==> config.mk <==
export PLATFORM = asap7
export DESIGN_NAME = core_csr_trap_ctrl
export DESIGN_NICKNAME = d
export VERILOG_FILES = /design/src/rtl/core_csr_pkg.sv /design/src/rtl/core_tvec_target.sv /design/src/rtl/core_csr_trap_ctrl.sv
export SDC_FILE = /design/constraint.sdc
export NUM_CORES = 1
export LEC_CHECK = 0
export BUFFER_PORTS_ARGS = -buffer_cell BUFx2_ASAP7_75t_R
export CAP_MARGIN = 20
export CORE_ASPECT_RATIO = 0.9
export CORE_MARGIN = 1.2
export CORE_UTILIZATION = 40
export CORNER = TC
export CTS_CLUSTER_DIAMETER = 25
export DETAILED_ROUTE_END_ITERATION = 8
export PLACE_DENSITY_LB_ADDON = 0.25
export SYNTH_ARGS = -nofsm -noshare
export SYNTH_HDL_FRONTEND = slang
export SYNTH_HIERARCHICAL = 1
export SYNTH_MINIMUM_KEEP_SIZE = 0
export SYNTH_SLANG_ARGS = --single-unit
==> constraint.sdc <==
# times in ps, capacitances in fF
create_clock -name CLK -period 1320 [get_ports CLK]
set_input_delay 264 -clock CLK [delete_from_list [all_inputs] [get_ports CLK]]
set_output_delay 264 -clock CLK [all_outputs]
set_load 3 [all_outputs]
==> src/rtl/core_csr_pkg.sv <==
// Shared constants, sequencer states and mstatus update helpers for the
// CSR trap/MRET sequencer.
package core_csr_pkg;

  localparam logic [11:0] CSR_MSTATUS  = 12'h300;
  localparam logic [11:0] CSR_MTVEC    = 12'h305;
  localparam logic [11:0] CSR_MEPC     = 12'h341;
  localparam logic [11:0] CSR_MCAUSE   = 12'h342;
  localparam logic [11:0] CSR_MBADADDR = 12'h343;

  localparam int MST_MIE    = 3;
  localparam int MST_MPIE   = 7;
  localparam int MST_MPP_LO = 11;
  localparam int MST_MPP_HI = 12;

  typedef enum logic [3:0] {
    ST_IDLE        = 4'd0,
    ST_T_RD_MST    = 4'd1,
    ST_T_WR_MEPC   = 4'd2,
    ST_T_WR_MCAUSE = 4'd3,
    ST_T_WR_MTVAL  = 4'd4,
    ST_T_WR_MST    = 4'd5,
    ST_T_RD_TVEC   = 4'd6,
    ST_M_RD_MST    = 4'd7,
    ST_M_WR_MST    = 4'd8,
    ST_M_RD_MEPC   = 4'd9,
    ST_REDIRECT    = 4'd10
  } seq_state_e;

  // Read-modify-write keeps every mstatus field the sequencer does not own.
  function automatic logic [31:0] trap_mstatus(input logic [31:0] old_val,
                                               input logic        mie,
                                               input logic [1:0]  mpp);
    logic [31:0] v;
    v                        = old_val;
    v[MST_MPP_HI:MST_MPP_LO] = mpp;
    v[MST_MPIE]              = mie;
    v[MST_MIE]               = 1'b0;
    return v;
  endfunction

  function automatic logic [31:0] mret_mstatus(input logic [31:0] old_val,
                                               input logic        mpie);
    logic [31:0] v;
    v                        = old_val;
    v[MST_MPP_HI:MST_MPP_LO] = 2'b00;
    v[MST_MPIE]              = 1'b1;
    v[MST_MIE]               = mpie;
    return v;
  endfunction

endpackage

==> src/rtl/core_tvec_target.sv <==
// Trap target from mtvec and mcause: direct base, or base + 4*cause for
// vectored interrupts when enabled.
module core_tvec_target #(
  parameter bit TVEC_VECTORED_EN = 1'b1
) (
  input  logic [31:0] mtvec,
  input  logic [31:0] cause,
  output logic [31:0] target
);

  logic [31:0] base_s;

  // Modes 2'b10/2'b11 fall through to direct; the add wraps at 32 bits.
  always_comb begin
    base_s = {mtvec[31:2], 2'b00};
    if (TVEC_VECTORED_EN && (mtvec[1:0] == 2'b01) && cause[31]) begin
      target = base_s + {25'd0, cause[4:0], 2'b00};
    end else begin
      target = base_s;
    end
  end

endmodule

==> src/rtl/core_csr_trap_ctrl.sv <==
// Arbiter/sequencer for the CSR file's single port: instruction accesses
// pass through in IDLE, trap entry and MRET run as multi-cycle sequences.
module core_csr_trap_ctrl
  import core_csr_pkg::*;
#(
  parameter bit         TVEC_VECTORED_EN = 1'b1,
  parameter logic [1:0] TRAP_MPP         = 2'b11
) (
  input  logic        CLK,
  input  logic        RST,
  input  logic        INST_CSR_REQ,
  input  logic [11:0] INST_CSR_ADDR,
  input  logic        INST_CSR_WE,
  input  logic [31:0] INST_CSR_WDATA,
  output logic        INST_CSR_ACK,
  output logic [31:0] INST_CSR_RDATA,
  input  logic        TRAP_REQ,
  input  logic [31:0] TRAP_CAUSE,
  input  logic [31:0] TRAP_PC,
  input  logic [31:0] TRAP_TVAL,
  input  logic        MRET_REQ,
  output logic        TRAP_ACK,
  output logic        REDIRECT_VALID,
  output logic [31:0] REDIRECT_PC,
  output logic        BUSY,
  output logic [11:0] CSR_ADDR,
  output logic [31:0] CSR_WDATA,
  output logic        CSR_WE,
  input  logic [31:0] CSR_RDATA
);

  seq_state_e  state_r, next_state_s;
  logic [31:0] cause_r, pc_r, tval_r, redirect_pc_r, tvec_target_s;
  logic        cap_bit_r, redirect_valid_r;
  logic        idle_s, trap_grant_s, mret_grant_s, inst_grant_s;

  // Grants are masked during reset so every output reads zero at once.
  assign idle_s       = (state_r == ST_IDLE) && !RST;
  assign trap_grant_s = idle_s && TRAP_REQ;
  assign mret_grant_s = idle_s && !TRAP_REQ && MRET_REQ;
  assign inst_grant_s = idle_s && !TRAP_REQ && !MRET_REQ && INST_CSR_REQ;

  assign TRAP_ACK       = trap_grant_s || mret_grant_s;
  assign INST_CSR_ACK   = inst_grant_s;
  assign INST_CSR_RDATA = inst_grant_s ? CSR_RDATA : 32'h0;
  assign BUSY           = (state_r != ST_IDLE);
  assign REDIRECT_VALID = redirect_valid_r;
  assign REDIRECT_PC    = redirect_pc_r;

  core_tvec_target #(
    .TVEC_VECTORED_EN(TVEC_VECTORED_EN)
  ) u_tvec (
    .mtvec (CSR_RDATA),
    .cause (cause_r),
    .target(tvec_target_s)
  );

  // Next state, CSR address and write strobe; never reads CSR_RDATA.
  always_comb begin
    next_state_s = state_r;
    CSR_ADDR     = 12'h000;
    CSR_WE       = 1'b0;
    case (state_r)
      ST_IDLE: begin
        if (trap_grant_s) begin
          next_state_s = ST_T_RD_MST;
        end else if (mret_grant_s) begin
          next_state_s = ST_M_RD_MST;
        end else if (inst_grant_s) begin
          CSR_ADDR = INST_CSR_ADDR;
          CSR_WE   = INST_CSR_WE;
        end else begin
          next_state_s = ST_IDLE;
        end
      end
      ST_T_RD_MST:    begin CSR_ADDR = CSR_MSTATUS;  next_state_s = ST_T_WR_MEPC;   end
      ST_T_WR_MEPC:   begin CSR_ADDR = CSR_MEPC;     CSR_WE = 1'b1; next_state_s = ST_T_WR_MCAUSE; end
      ST_T_WR_MCAUSE: begin CSR_ADDR = CSR_MCAUSE;   CSR_WE = 1'b1; next_state_s = ST_T_WR_MTVAL;  end
      ST_T_WR_MTVAL:  begin CSR_ADDR = CSR_MBADADDR; CSR_WE = 1'b1; next_state_s = ST_T_WR_MST;    end
      ST_T_WR_MST:    begin CSR_ADDR = CSR_MSTATUS;  CSR_WE = 1'b1; next_state_s = ST_T_RD_TVEC;   end
      ST_T_RD_TVEC:   begin CSR_ADDR = CSR_MTVEC;    next_state_s = ST_REDIRECT;    end
      ST_M_RD_MST:    begin CSR_ADDR = CSR_MSTATUS;  next_state_s = ST_M_WR_MST;    end
      ST_M_WR_MST:    begin CSR_ADDR = CSR_MSTATUS;  CSR_WE = 1'b1; next_state_s = ST_M_RD_MEPC; end
      ST_M_RD_MEPC:   begin CSR_ADDR = CSR_MEPC;     next_state_s = ST_REDIRECT;    end
      ST_REDIRECT:    begin next_state_s = ST_IDLE; end
      default:        begin next_state_s = ST_IDLE; end
    endcase
  end

  // Write data kept apart from the address path so RDATA feeds only data.
  always_comb begin
    CSR_WDATA = 32'h0;
    case (state_r)
      ST_IDLE:        CSR_WDATA = inst_grant_s ? INST_CSR_WDATA : 32'h0;
      ST_T_WR_MEPC:   CSR_WDATA = pc_r;
      ST_T_WR_MCAUSE: CSR_WDATA = cause_r;
      ST_T_WR_MTVAL:  CSR_WDATA = tval_r;
      ST_T_WR_MST:    CSR_WDATA = trap_mstatus(CSR_RDATA, cap_bit_r, TRAP_MPP);
      ST_M_WR_MST:    CSR_WDATA = mret_mstatus(CSR_RDATA, cap_bit_r);
      default:        CSR_WDATA = 32'h0;
    endcase
  end

  // Sequencer state, trap latches and the registered redirect.
  always_ff @(posedge CLK or posedge RST) begin
    if (RST) begin
      state_r          <= ST_IDLE;
      cause_r          <= 32'h0;
      pc_r             <= 32'h0;
      tval_r           <= 32'h0;
      cap_bit_r        <= 1'b0;
      redirect_valid_r <= 1'b0;
      redirect_pc_r    <= 32'h0;
    end else begin
      state_r          <= next_state_s;
      redirect_valid_r <= (next_state_s == ST_REDIRECT);
      if (trap_grant_s) begin
        cause_r <= TRAP_CAUSE;
        pc_r    <= {TRAP_PC[31:2], 2'b00};
        tval_r  <= TRAP_TVAL;
      end
      case (state_r)
        ST_T_RD_MST:  cap_bit_r     <= CSR_RDATA[MST_MIE];
        ST_M_RD_MST:  cap_bit_r     <= CSR_RDATA[MST_MPIE];
        ST_T_RD_TVEC: redirect_pc_r <= tvec_target_s;
        ST_M_RD_MEPC: redirect_pc_r <= {CSR_RDATA[31:2], 2'b00};
        default:      cap_bit_r     <= cap_bit_r;
      endcase
    end
  end

endmodule

==> out/qor.txt, run 1 <==
clock network latency to the later pin of the worst-skew pair: 86 ps
synthesized cell area: 133 µm²
RePlAce Congestion: 0.568
H-Tree Depth: 4
fin area: 162 µm²
number of global-route vias before repair: 9753
Final ANT Viol Nets: 0
DRC Markers: 0
Die Ht: 19.7 µm
outcome: finished clean
Post-Synthesis Cells: 1010
PortBufs: 288
CP max FO: 45
final hold vios: 0
starting density of the core: 0.408
Core Area: 325 µm²
HPWL Detailed: 2.84 mm
CTS sink cnt: 132
Resized Gates After CTS: 0
post-layout min period: 937 ps
WL per Instance: 2.60 µm
row cnt: 63
DIE WIDTH: 21.6 µm
DIE AREA: 425 µm²
clock skew: 5.85 ps
R2R cell count: 5
clk slew on worst S/H paths: 16 ps
Setup crit end kind: output port
register area share after synthesis: 0.378
CP max-delay cell: AND4x1
syn_area_per_cell: 0.131 µm²
fin crit share: 0.710
count of cell types in the netlist: 40
R2R Path End: REDIRECT_PC[27]
R2R Path Start: state_r[2]
setup TNS: 0 ps
worst hold stages: 2
Max clock buf depth: 2
Hold Path Class: reg2reg
Lkg Pwr: 122 nW
VDD IR max: 1.43 mV
CTS tree: done
YS warnings: 33
max-cap violation count: 0
routed wire length: 3.93 mm
first-pass GRT wire length: 5.77 mm
share of cells above drive strength 1: 0.444
Worst setup startpoint: state_r[2]
vias post-DR: 11.1k
RSZ-0062 raised after global routing: no
Top-Level Pins: 291
diodes inserted: 0
CP delay by family, top: buffers and inverters
most common cell after layout, fill and taps aside: BUFx2
Post-CTS Setup Bufs: 0
FMAX: 1070 MHz
Worst Max-Slew Pin Slew: 258 ps
Area Growth Syn to Fin: 22.3%
post-synth top area cell: DFFASRHQNx1
final setup violation count: 0
GR Overflow Total: 0
max_slew headroom: 0.195
drt pass-1 iters: 4
crit-path max cell delay: 143 ps
Startpoint Class: flip-flop
Req. time, crit path: 1056 ps
Iter 0 DRT Violations: 316
Vias/cell: 7.33
CTS root buffer: BUFx4
WP buf/inv: 3
flops & latches, synth: 132
top post-synthesis cells by area: DFFASRHQNx1 (38%), OA21x2 (9.5%), NAND2x1 (7.5%)
Crit. path cell count: 5
Nets: 1552
Total GRT Usage: 0.110
most frequent cells in the layout: BUFx2 (289), INVx1 (141), DFFASRHQNx1 (132), TIEHIx1 (132), OA21x2 (123)
Slew Viols, Final: 0
Synth top area share: 0.378
CP Cell Sequence: BUFx3 > INVx1 > AND4x1 > AO21x2 > BUFx2
Post-CTS Hold Fix Bufs: 0
Area after DPL: 157 µm²
setup slack, reg-to-reg: 717 ps
CTS Buf Count: 17
Setup CP Type: reg2out
Pwr per Cell Area: 5210 nW/µm²
Worst Path Arrival: 673 ps
largest net degree at the start of global routing: 139
CP endpoint: CSR_ADDR[2]
==> synth_stat cells <==
library cell  count
AND2x2           47
AND2x4            5
AND3x1           19
AND3x4            1
AND4x1           10
AND4x2            4
AND5x1           10
AND5x2            2
AO21x1           13
AO21x2            2
AO221x1           8
AO221x2           2
AO222x2           2
AO31x2            2
AO32x1           29
AO32x2            1
AOI21x1          56
BUFx2            61
BUFx3            14
BUFx4f            2
BUFx6f           11
DFFASRHQNx1     132
FAx1              1
INVx1           142
MAJx2             3
NAND2x1         113
NOR2x1            5
OA211x2          33
OA21x2          123
OAI22x1           3
OR2x2             2
OR3x1            57
OR3x2            24
OR4x1             3
OR5x1            30
TIEHIx1           1
TIELOx1           1
XNOR2x2          10
XOR2x1            6
XOR2x2           20
==> per-stage QoR <==
| step | hold WS (ps) | util | std cells | setup WS, ps | power, mW |
|---|---|---|---|---|---|
| final | 69.3 | 0.498 | 1512 | 383 | 0.844 |
| after global routing | 70.8 | 0.498 | 1512 | 353 | 0.876 |
| after CTS | 69.8 | 0.497 | 1511 | 375 | 0.848 |
| after detailed placement | 69.6 | 0.482 | 1479 | 429 | 0.728 |
| after global placement | 69.7 | 0.482 | 1479 | 432 | 0.724 |
| after floorplan | 67.8 | - | 1142 | 195 | 0.628 |
==> metal layers <==
| metal | GRT usage | wire [µm] | vias to the layer above |
|---|---|---|---|
| M6 | 0 | 0 | 0 |
| M2 | 0.265 | 1550 | 6088 |
| M7 | 0 | 0 | - |
| M3 | 0.196 | 1720 | 748 |
| M4 | 0.0360 | 385 | 200 |
| M5 | 0.0460 | 264 | 0 |
| M1 | - | - | 4052 |
==> registers in the layout (all words and copies together), names as in the netlist <==
register / cells
cause_r: 32
cap_bit_r: 1
pc_r: 30
tval_r: 32
REDIRECT_PC: 32
REDIRECT_VALID: 1
state_r: 4
==> how the worst min path moves through the flow <==
| stage | start | to | slack [ps] |
|---|---|---|---|
| floorplan | pc_r[31] | pc_r[31] | 68 |
| global placement | tval_r[28] | tval_r[28] | 70 |
| detailed placement | tval_r[29] | tval_r[29] | 70 |
| CTS | tval_r[29] | tval_r[29] | 70 |
| global route | tval_r[27] | tval_r[27] | 71 |
| finish | tval_r[28] | tval_r[28] | 69 |
==> worst min-delay path, cell delays in order (launching register included) <==
cell and delay [ps]:
DFFASRHQNx1 57, NAND2x1 11, OA21x2 16
==> cells by family after synthesis <==
logic type / after synthesis / share of synthesized area
other cells: 2 / 0.000660
fa+ha+maj: 4 / 0.00451
buf+inv: 230 / 0.104
simple gates: 332 / 0.239
xor+xnor: 36 / 0.0442
compound gates: 274 / 0.230
flops: 132 / 0.378
==> where the power goes <==
group	switching [mW]	internal, mW	leakage [nW]	total (mW)
Combinational	0.243	0.228	90.0	0.472
Sequential	0.0457	0.207	24.7	0.252
Clock	0.0523	0.0679	7.15	0.120
Total	0.341	0.503	122	0.844
==> final cells by class <==
cell class / count / area [µm²]
Fill cell: 1840 / 163
Multi-Input combinational cell: 646 / 68.7
Sequential cell: 132 / 50.0
Timing Repair Buffer: 300 / 22.5
Inverter: 142 / 6.25
Tie cell: 134 / 5.86
Clock buffer: 22 / 4.17
Tap cell: 126 / 3.67
Clock inverter: 10 / 0.875
Note: power is estimated with default switching activity, not from simulation.
==> run 2: changes to the inputs <==
==> constraint.sdc (replaced) <==
# times in ps, capacitances in fF
create_clock -name CLK -period 950 [get_ports CLK]
set_input_delay 190 -clock CLK [delete_from_list [all_inputs] [get_ports CLK]]
set_output_delay 190 -clock CLK [all_outputs]
set_load 3 [all_outputs]
==> out/qor.txt, run 2 (synthesis gave the netlist of run 1 again) <==
DIE AREA: 425 µm²
CP max FO: 35
FMAX: 1260 MHz
GR Overflow Total: 0
routed wire length: 3.86 mm
Post-CTS Setup Bufs: 0
CTS Buf Count: 17
Vias/cell: 7.24
Top-Level Pins: 291
drt pass-1 iters: 4
starting density of the core: 0.408
max_slew headroom: 0.180
Worst Path Arrival: 603 ps
number of global-route vias before repair: 9835
DIE WIDTH: 21.6 µm
largest net degree at the start of global routing: 134
Startpoint Class: flip-flop
outcome: finished clean
Setup crit end kind: output port
vias post-DR: 11.0k
Hold Path Class: reg2reg
Setup CP Type: reg2out
PortBufs: 288
Final ANT Viol Nets: 0
Worst Max-Slew Pin Slew: 262 ps
clock skew: 7.62 ps
post-layout min period: 793 ps
crit-path max cell delay: 132 ps
share of cells above drive strength 1: 0.445
RSZ-0062 raised after global routing: no
Req. time, crit path: 760 ps
diodes inserted: 0
CP max-delay cell: INVx1
most common cell after layout, fill and taps aside: BUFx2
fin crit share: 0.835
final non-filler cell total: 1514
Nets: 1554
pre-CTS setup slack: 246 ps
Pwr Total: 1.18 mW
setup ws final: 157 ps
Slew Viols, Final: 0
final setup violation count: 0
VDD IR max: 2.49 mV
Max clock buf depth: 2
clk slew on worst S/H paths: 16 ps
Post-CTS Hold Fix Bufs: 0
CTS tree: done
DRC Markers: 0
final hold vios: 0
setup TNS: 0 ps
Pwr per Cell Area: 7240 nW/µm²
number of cells after detailed placement: 1481
most frequent cells in the layout: BUFx2 (289), INVx1 (141), DFFASRHQNx1 (132), TIEHIx1 (132), OA21x2 (123)
Die Ht: 19.7 µm
CP Cell Sequence: INVx1 > AND3x1 > AO222x2 > AO221x1 > BUFx2
clock network latency to the later pin of the worst-skew pair: 88 ps
RePlAce Congestion: 0.590
Lkg Pwr: 123 nW
HPWL Detailed: 2.82 mm
first-pass GRT wire length: 5.72 mm
max-cap violation count: 0
Resized Gates After CTS: 0
Area Growth Syn to Fin: 22.4%
H-Tree Depth: 4
Total GRT Usage: 0.109
Core Area: 325 µm²
row cnt: 63
CTS root buffer: BUFx4
Iter 0 DRT Violations: 329
CTS sink cnt: 132
WL per Instance: 2.55 µm
==> run 2: cell types whose count changed in the layout (fill, tap and decap cells not counted), moves of 2 or more <==
cell,previous run,this run
INVx5,4,0
INVx4,3,6
BUFx6f,0,2
BUFx8,3,1
==> run 2: critical path: cells and delay by family (launching register included) <==
kind / cells / cell delay (ps)
simple gates: 1 / 116
flops: 1 / 126
compound gates: 2 / 110
buf+inv: 2 / 157
==> run 2: area by class of cell <==
type | instances | area [µm²]
fillers | 1847 | 163
inverters | 142 | 6.25
clock inverters | 10 | 0.846
well taps | 126 | 3.67
repair buffers | 302 | 22.7
multi-input cells | 646 | 68.7
flip-flops and latches | 132 | 50.0
clock buffers | 22 | 4.23
tie cells | 134 | 5.86
==> run 2: per-stage QoR <==
step | cell area, µm² | util | hold WS [ps]
after floorplan | 138 | - | 67.8
after global placement | 157 | 0.482 | 69.4
after detailed placement | 157 | 0.482 | 69.8
after CTS | 162 | 0.498 | 69.9
after global routing | 162 | 0.499 | 71.4
final | 162 | 0.499 | 69.5
==> run 2: worst paths after layout <==
check / startpoint / end / slack [ps] / depth (start not counted)
setup / recovery: state_r[0] / CSR_WDATA[20] / 157 / 5
hold / removal: tval_r[23] / tval_r[23] / 69 / 2
setup reg to reg: cause_r[0] / REDIRECT_PC[29] / 456 / 13
hold reg to reg: tval_r[23] / tval_r[23] / 69 / 2
max in group asynchronous: RST / REDIRECT_PC[2] / 694 / 3
min in group asynchronous: RST / state_r[2] / 159 / 3
==> run 2: layer usage <==
layer / track usage / vias up / wire length [µm]
M6: 0 / 0 / 0
M5: 0.0473 / 0 / 263
M1: - / 4056 / -
M3: 0.190 / 786 / 1640
M7: 0 / - / 0
M2: 0.262 / 5908 / 1470
M4: 0.0410 / 207 / 485
==> run 2: power breakdown <==
group,leakage [nW],total (mW),switching (mW),internal [mW]
clock network,7.23,0.168,0.0720,0.0959
logic,90.9,0.658,0.341,0.318
registers,24.7,0.349,0.0618,0.287
==> run 3: changes to the inputs <==
==> constraint.sdc (replaced) <==
# times in ps, capacitances in fF
create_clock -name CLK -period 710 [get_ports CLK]
set_input_delay 142 -clock CLK [delete_from_list [all_inputs] [get_ports CLK]]
set_output_delay 142 -clock CLK [all_outputs]
set_load 3 [all_outputs]
==> out/qor.txt, run 3 (synthesis gave the netlist of run 1 again) <==
outcome: finished clean
H-Tree Depth: 4
number of global-route vias before repair: 9966
max-cap violation count: 0
Core Area: 325 µm²
most frequent cells in the layout: BUFx2 (292), INVx1 (141), DFFASRHQNx1 (132), TIEHIx1 (132), OA21x2 (123)
FMAX: 1510 MHz
DRC Markers: 0
Area Growth Syn to Fin: 22.8%
final setup violation count: 0
WL per Instance: 2.55 µm
WP buf/inv: 3
max_slew headroom: 0.0556
vias post-DR: 11.0k
HPWL Detailed: 2.82 mm
DRT M2 WL: 1.48 mm
final hold vios: 0
post-layout min period: 662 ps
share of cells above drive strength 1: 0.446
most common cell after layout, fill and taps aside: BUFx2
routed wl M3: 1.66 mm
crit-path max cell delay: 124 ps
routed wire length: 3.87 mm
VDD IR max: 3.28 mV
Vias/cell: 7.28
Pwr per Cell Area: 9710 nW/µm²
GR Overflow Total: 0
setup TNS: 0 ps
Clock power frac: 0.144
Nets: 1558
Req. time, crit path: 568 ps
starting density of the core: 0.408
Final ANT Viol Nets: 0
Sw Ratio: 0.400
Hold Path Class: reg2reg
PortBufs: 288
Slew Viols, Final: 0
Resized Gates After CTS: 0
Lkg Pwr: 124 nW
diodes inserted: 0
CP delay by family, top: buffers and inverters
Setup CP Type: reg2out
CTS tree: done
row cnt: 63
switching power: 0.633 mW
CTS Buf Count: 17
CTS sink cnt: 132
final hold slack: 69.4 ps
Worst Max-Slew Pin Slew: 302 ps
first-pass GRT wire length: 5.72 mm
Pint: 0.948 mW
Total GRT Usage: 0.109
largest net degree at the start of global routing: 169
Iter 0 DRT Violations: 269
clock skew: 5.74 ps
Post-CTS Setup Bufs: 0
clock network latency to the later pin of the worst-skew pair: 86 ps
Die Ht: 19.7 µm
fin crit share: 0.933
CP max FO: 72
Reg power frac: 0.290
wire length on M4: 453 µm
RePlAce Congestion: 0.587
uppermost layer routed: M5
RSZ-0062 raised after global routing: no
clk slew on worst S/H paths: 16 ps
Max clock buf depth: 2
Setup crit end kind: output port
Startpoint Class: flip-flop
CTS root buffer: BUFx4
drt pass-1 iters: 4
DIE AREA: 425 µm²
Comb power frac: 0.566
Top-Level Pins: 291
DIE WIDTH: 21.6 µm
Worst Path Arrival: 520 ps
CP Cell Sequence: BUFx3 > INVx1 > AND3x1 > AO32x1 > AO221x1 > BUFx2
CP max-delay cell: AND3x1
Post-CTS Hold Fix Bufs: 0
run 3: path summary, 6_finish.rpt:
check	startpoint	slack [ps]	depth (start not counted)	to
worst max-delay path	state_r[1]	48	6	CSR_WDATA[11]
worst max register to register	cause_r[0]	221	13	REDIRECT_PC[21]
worst min-delay path	tval_r[30]	69	2	tval_r[30]
min in group asynchronous	RST	110	3	state_r[3]
worst min register to register	tval_r[30]	69	2	tval_r[30]
max in group asynchronous	RST	495	3	REDIRECT_PC[28]
run 3: per-layer routing:
metal,vias to the layer above,GRT usage
M6,0,0
M2,5962,0.257
M5,0,0.0494
M3,822,0.193
M7,-,0
M4,198,0.0396
M1,4064,-
run 3: power by group through the flow:
stage | Combinational [mW] | Clock, mW | Sequential (mW)
after floorplan | 0.713 | 0 | 0.453
after global placement | 0.890 | 0 | 0.462
after detailed placement | 0.894 | 0 | 0.463
after CTS | 0.896 | 0.230 | 0.459
after global routing | 0.938 | 0.238 | 0.465
final | 0.895 | 0.228 | 0.459
run 3: layout make-up:
| cell class | instances | area (µm²) |
|---|---|---|
| fillers | 1842 | 162 |
| multi-input cells | 646 | 68.7 |
| flip-flops and latches | 132 | 50.0 |
| repair buffers | 306 | 23.2 |
| inverters | 142 | 6.25 |
| tie cells | 134 | 5.86 |
| clock buffers | 26 | 4.68 |
| well taps | 126 | 3.67 |
| clock inverters | 5 | 0.437 |
run 3: through the flow:
stage          area, µm²  setup slack [ps]  cells   util  total power, mW
3_3_place_gp         157               154   1485  0.483             1.35
2_1_floorplan        138              62.1   1142      -             1.17
6_report             163              47.6   1517  0.501             1.58
5_1_grt              163              32.9   1517  0.501             1.64
4_1_cts              162              60.6   1516  0.499             1.59
3_5_place_dp         157               151   1485  0.483             1.36
run 3: worst min-delay path: stages (launching register included):
cell and delay [ps]:
DFFASRHQNx1 58, NAND2x1 10, OA21x2 16
